`src/rtl/seg7_scan_scheduler.sv`:
```
// Four-digit multiplexed 7-segment scanner with shadow registers committed at frame end.
// Each digit slot closes with a blanking window so segment data never bleeds into the next digit.
module seg7_scan_scheduler #(
  parameter int SCAN_DIV  = 50000,
  parameter int BLANK_CYC = 500
) (
  input  logic       CLK_50MHz,
  input  logic       Res,
  input  logic       wr_req,
  input  logic [1:0] wr_addr,
  input  logic [4:0] wr_data,
  output logic       wr_ack,
  input  logic       freeze,
  output logic [6:0] SEG,
  output logic [3:0] SEG_COM,
  output logic       frame_tick
);

  localparam int            CW        = $clog2(SCAN_DIV);
  localparam logic [CW-1:0] LAST_TICK = CW'(SCAN_DIV - 1);
  localparam logic [CW-1:0] SHOW_END  = CW'(SCAN_DIV - BLANK_CYC);

  function automatic logic [6:0] seg_decode(input logic [4:0] code);
    logic [6:0] pat;
    case (code)
      5'd0:    pat = 7'b100_0000;
      5'd1:    pat = 7'b111_1001;
      5'd2:    pat = 7'b010_0100;
      5'd3:    pat = 7'b011_0000;
      5'd4:    pat = 7'b001_1001;
      5'd5:    pat = 7'b001_0010;
      5'd6:    pat = 7'b000_0010;
      5'd7:    pat = 7'b101_1000;
      5'd8:    pat = 7'b000_0000;
      5'd9:    pat = 7'b001_1000;
      5'd10:   pat = 7'b000_1000;
      5'd11:   pat = 7'b000_0011;
      5'd12:   pat = 7'b100_0110;
      5'd13:   pat = 7'b010_0001;
      5'd14:   pat = 7'b000_0110;
      5'd15:   pat = 7'b000_1110;
      5'd16:   pat = 7'b011_1111;
      default: pat = 7'b111_1111;
    endcase
    return pat;
  endfunction

  logic [CW-1:0] tick_q, tick_d;
  logic [1:0]    idx_q, idx_d;
  logic [4:0]    shadow_q [4];
  logic [4:0]    shadow_d [4];
  logic [4:0]    active_q [4];
  logic [4:0]    active_d [4];
  logic [6:0]    seg_q, seg_d;
  logic [3:0]    seg_com_q, seg_com_d;
  logic          wr_ack_q, wr_ack_d;
  logic          frame_tick_q, frame_tick_d;

  logic          last_tick_s;
  logic          frame_end_s;
  logic          accept_s;
  logic          show_s;

  // Scan position, frame-end commit and write acceptance.
  always_comb begin
    last_tick_s  = (tick_q == LAST_TICK);
    frame_end_s  = last_tick_s && (idx_q == 2'd3);
    accept_s     = wr_req && !wr_ack_q;
    show_s       = (tick_q < SHOW_END);

    tick_d       = tick_q + CW'(1);
    idx_d        = idx_q;
    shadow_d     = shadow_q;
    active_d     = active_q;
    wr_ack_d     = accept_s;
    frame_tick_d = frame_end_s;

    if (last_tick_s) begin
      tick_d = '0;
      idx_d  = idx_q + 2'd1;
    end else begin
      idx_d  = idx_q;
    end

    // Commit reads shadow_q, so a write landing on the same edge waits for the next frame.
    if (frame_end_s && !freeze) begin
      active_d = shadow_q;
    end else begin
      active_d = active_q;
    end

    if (accept_s) begin
      shadow_d[wr_addr] = wr_data;
    end else begin
      shadow_d = shadow_q;
    end
  end

  // Output stage: derived from the current scan state, presented one cycle later.
  always_comb begin
    seg_d     = 7'b111_1111;
    seg_com_d = 4'b0000;
    if (show_s) begin
      seg_com_d = 4'b0001 << idx_q;
      seg_d     = seg_decode(active_q[idx_q]);
    end else begin
      seg_com_d = 4'b0000;
      seg_d     = 7'b111_1111;
    end
  end

  // State and output registers.
  always_ff @(posedge CLK_50MHz or negedge Res) begin
    if (!Res) begin
      tick_q       <= '0;
      idx_q        <= 2'd0;
      seg_q        <= 7'b111_1111;
      seg_com_q    <= 4'b0000;
      wr_ack_q     <= 1'b0;
      frame_tick_q <= 1'b0;
      for (int i = 0; i < 4; i++) begin
        shadow_q[i] <= 5'd0;
        active_q[i] <= 5'd0;
      end
    end else begin
      tick_q       <= tick_d;
      idx_q        <= idx_d;
      seg_q        <= seg_d;
      seg_com_q    <= seg_com_d;
      wr_ack_q     <= wr_ack_d;
      frame_tick_q <= frame_tick_d;
      for (int i = 0; i < 4; i++) begin
        shadow_q[i] <= shadow_d[i];
        active_q[i] <= active_d[i];
      end
    end
  end

  assign SEG        = seg_q;
  assign SEG_COM    = seg_com_q;
  assign wr_ack     = wr_ack_q;
  assign frame_tick = frame_tick_q;

endmodule

```
`config.mk`:
```
export PLATFORM = asap7
export DESIGN_NAME = seg7_scan_scheduler
export DESIGN_NICKNAME = d
export VERILOG_FILES = /design/src/rtl/seg7_scan_scheduler.sv
export SDC_FILE = /design/constraint.sdc
export NUM_CORES = 1
export LEC_CHECK = 0
export BUFFER_PORTS_ARGS = -buffer_cell BUFx4_ASAP7_75t_R
export CORE_ASPECT_RATIO = 1.2
export CORE_MARGIN = 1.2
export CORE_UTILIZATION = 55
export CORNER = TC
export CTS_CLUSTER_SIZE = 24
export DETAILED_ROUTE_END_ITERATION = 12
export GPL_TIMING_DRIVEN = 0
export PLACE_DENSITY = 0.76
export SLEW_MARGIN = 20
export SYNTH_ARGS = -nofsm -noshare
export SYNTH_HDL_FRONTEND = slang
export SYNTH_SLANG_ARGS = --single-unit
```
`constraint.sdc`:
```
# times in ps, capacitances in fF
create_clock -name CLK_50MHz -period 280 [get_ports CLK_50MHz]
set_input_delay 28 -clock CLK_50MHz [delete_from_list [all_inputs] [get_ports CLK_50MHz]]
set_output_delay 28 -clock CLK_50MHz [all_outputs]
set_load 10 [all_outputs]
```
==> impl_metrics.ini <==
[global_route]
grt_pass1_vias = 3115
grt_start_max_net_pins = 72
track_usage = 0.07665
grt_pass1_wl_um = 1460
grt.overflow.total = 0

[cells_and_area]
syn_to_final_growth_pct = 26.98
drive_gt1_frac = 0.3747
insertedDiodeCount = 0
mostFrequentLayoutCells = DFFASRHQNx1, TIEHIx1, BUFx3
instances_no_fill = 543
nets = 474
fill_cells = 444

[die]
die_x_um = 11.27
die_area_um2 = 146.9
ioPinCount = 24
core_area_um2 = 90.31
start_util = 0.5744
rows = 38
die_h_um = 13.04

[power]
clock_power_share = 0.361
pwr-share-comb = 0.109
p_per_area_nw_per_um2 = 7775
irDropWorstVdd_mv = 2.773
p_seq_frac = 0.530
leakage_nw = 58.87
switchingPower_mw = 0.1460
intPower_mw = 0.3661
swShare = 0.2852

[placed_design]
dp_hpwl_um = 587.8
place_inst = 485
post-place-ws_ps = -44.18
io_buffers = 23
gp_congestion = 0.5746

[routing]
wl_m4_um = 67
antenna_left = 0
routed_via_density = 6.155
drt-m2-wl_um = 305
wl_um = 866
drc = 0
wl_m3_um = 477
top_layer = M5
drtIter0Drc = 104
vias = 3342
drtPass1Iterations = 4
drt-wirelength-per-cell_um = 1.595

[yosys]
avgSynthCellArea_um2 = 0.1642
yosysUniqueCellTypes = 29
synth-seq-cells = 71
synth_top_area_frac = 0.5188
yosysTopAreaCell = DFFASRHQNx1
yosysSeqAreaShare = 0.5188
synth_area_um2 = 51.88
yosysWarnings = 1
ys_top_cells_by_area = DFFASRHQNx1, AND2x2, AOI21x1, AO211x2, AO21x1
synth_cells = 316

[timing]
max_freq_mhz = 3404
finalSetupViolCount = 23
final_max_slew_viol_count = 0
fin_crit_sh = 1.049
setup_tns_ps = -236.2
max_slew_margin = 0.4236
rsz0062_at_grt = true
min_period_ps = 293.8
hold_viol = 0
clock_skew_ps = 5.963
tightest_slew_ps = 184.5
setup_slack_ps = -13.76
holdWs_ps = 3.237

[cts]
insertion_delay_ps = 64
cts_made_buffers = 9
cts-root-buf = BUFx2
cts_tree = done
cts_sinks = 71
cts_buffer_depth = 2
htreeDepth = 3
clk_pin_slew_ps = 33

[worst_setup_path]
reg2reg_depth = 7
path_max_fanout = 5
crit_type = flip-flop to flip-flop
worst_setup_path_start_kind = flip-flop
worstPathArrival_ps = 338
end_kind = flip-flop
required_ps = 325

[min_path]
hold_class = input pin to async pin

[outcome]
outcome = complete, but fails checks
violations = setup timing

[run]
max_cap_viol_count = 0
[worst max-delay path, cell delays in order, from the launching register on]
cell	delay, ps
DFFASRHQNx1	68
BUFx3	25
OR3x1	32
OR2x2	29
OR5x1	53
BUFx3	33
AND2x4	22
AOI21x1	11
[power by group through the flow]
stage	Sequential (mW)	Combinational [mW]	Clock [mW]
3_3_place_gp	0.279	0.0516	0
2_1_floorplan	0.277	0.0394	0
4_1_cts	0.272	0.0544	0.187
3_5_place_dp	0.280	0.0526	0
5_1_grt	0.273	0.0593	0.197
6_report	0.271	0.0557	0.185
[sequential cells by signal, summed over array words and instances, names as in the netlist]
name,cells
active_q,20
tick_q,16
SEG_COM,4
idx_q,2
wr_ack,1
SEG,7
shadow_q,20
frame_tick,1
[cell usage after synthesis, drive strengths merged]
master,count
OAI22,1
OA21,7
AO221,3
NOR2,18
OR4,7
BUF,12
NAND3,1
AND2,38
XNOR2,4
OR3,7
AND4,3
AND3,13
OA211,5
AO211,10
AOI22,4
XOR2,8
OR2,7
OAI21,4
DFFASRHQN,71
INV,24
AOI21,22
AOI221,1
AO21,23
AOI211,6
TIEHI,1
NAND2,13
OR5,3
[cell type report]
cell class | instances | area, um^2 | area share
Clock buffer | 13 | 1.385 | 0.02103
Sequential cell | 71 | 26.91 | 0.4086
Inverter | 24 | 1.079 | 0.01638
Tie cell | 71 | 3.106 | 0.04714
Timing Repair Buffer | 66 | 6.007 | 0.09119
Tap cell | 76 | 2.216 | 0.03364
Clock inverter | 2 | 0.1458 | 0.002213
Buffer | 12 | 1.371 | 0.02081
Multi-Input combinational cell | 208 | 23.65 | 0.3590
[path summary, 6_finish.rpt]
path	endpoint	slack, ps	start
min in group CLK_50MHz	shadow_q[4]	6	wr_data[4]
max in group asynchronous	SEG[3]	184	Res
hold reg to reg	active_q[12]	54	shadow_q[12]
setup reg to reg	active_q[4]	-14	tick_q[0]
setup / recovery	active_q[4]	-14	tick_q[0]
hold / removal	tick_q[13]	3	Res
[per-stage QoR]
stage | util | instance area, um^2 | total power [mW]
after global routing | 0.7294 | 65.87 | 0.5290
after detailed placement | 0.6593 | 59.54 | 0.3321
final | 0.7294 | 65.87 | 0.5122
after floorplan | - | 54.98 | 0.3163
after CTS | 0.7144 | 64.52 | 0.5127
after global placement | 0.6593 | 59.54 | 0.3308
[metal layers]
layer	up-vias	GRT usage
M7	-	0
M6	0	0
M5	0	0.02310
M4	16	0.02273
M3	138	0.1646
M2	1882	0.1631
M1	1306	-
[cell families (layout without fill, tap and decap cells)]
| logic type | count (synthesis) | in the layout | synth area share |
|---|---|---|---|
| buffers and inverters | 36 | 117 | 0.03794 |
| and+or+nand+nor | 110 | 110 | 0.1914 |
| other | 1 | 71 | 0.0008432 |
| DFF | 71 | 71 | 0.5188 |
| xor gates and xnor gates | 12 | 12 | 0.03710 |
| AOI/OAI and AO/OA | 86 | 86 | 0.2139 |
[what timing repair did]
action,in CTS,in global routing
setup buffers,21,10
resized for setup,18,5
hold buffers,7,4
endpoints found under the hold margin,50,6
cloned,1,0
endpoints found under the setup margin,31,34
pin swaps,9,5
No activity file was read; power rests on OpenSTA's default activity.
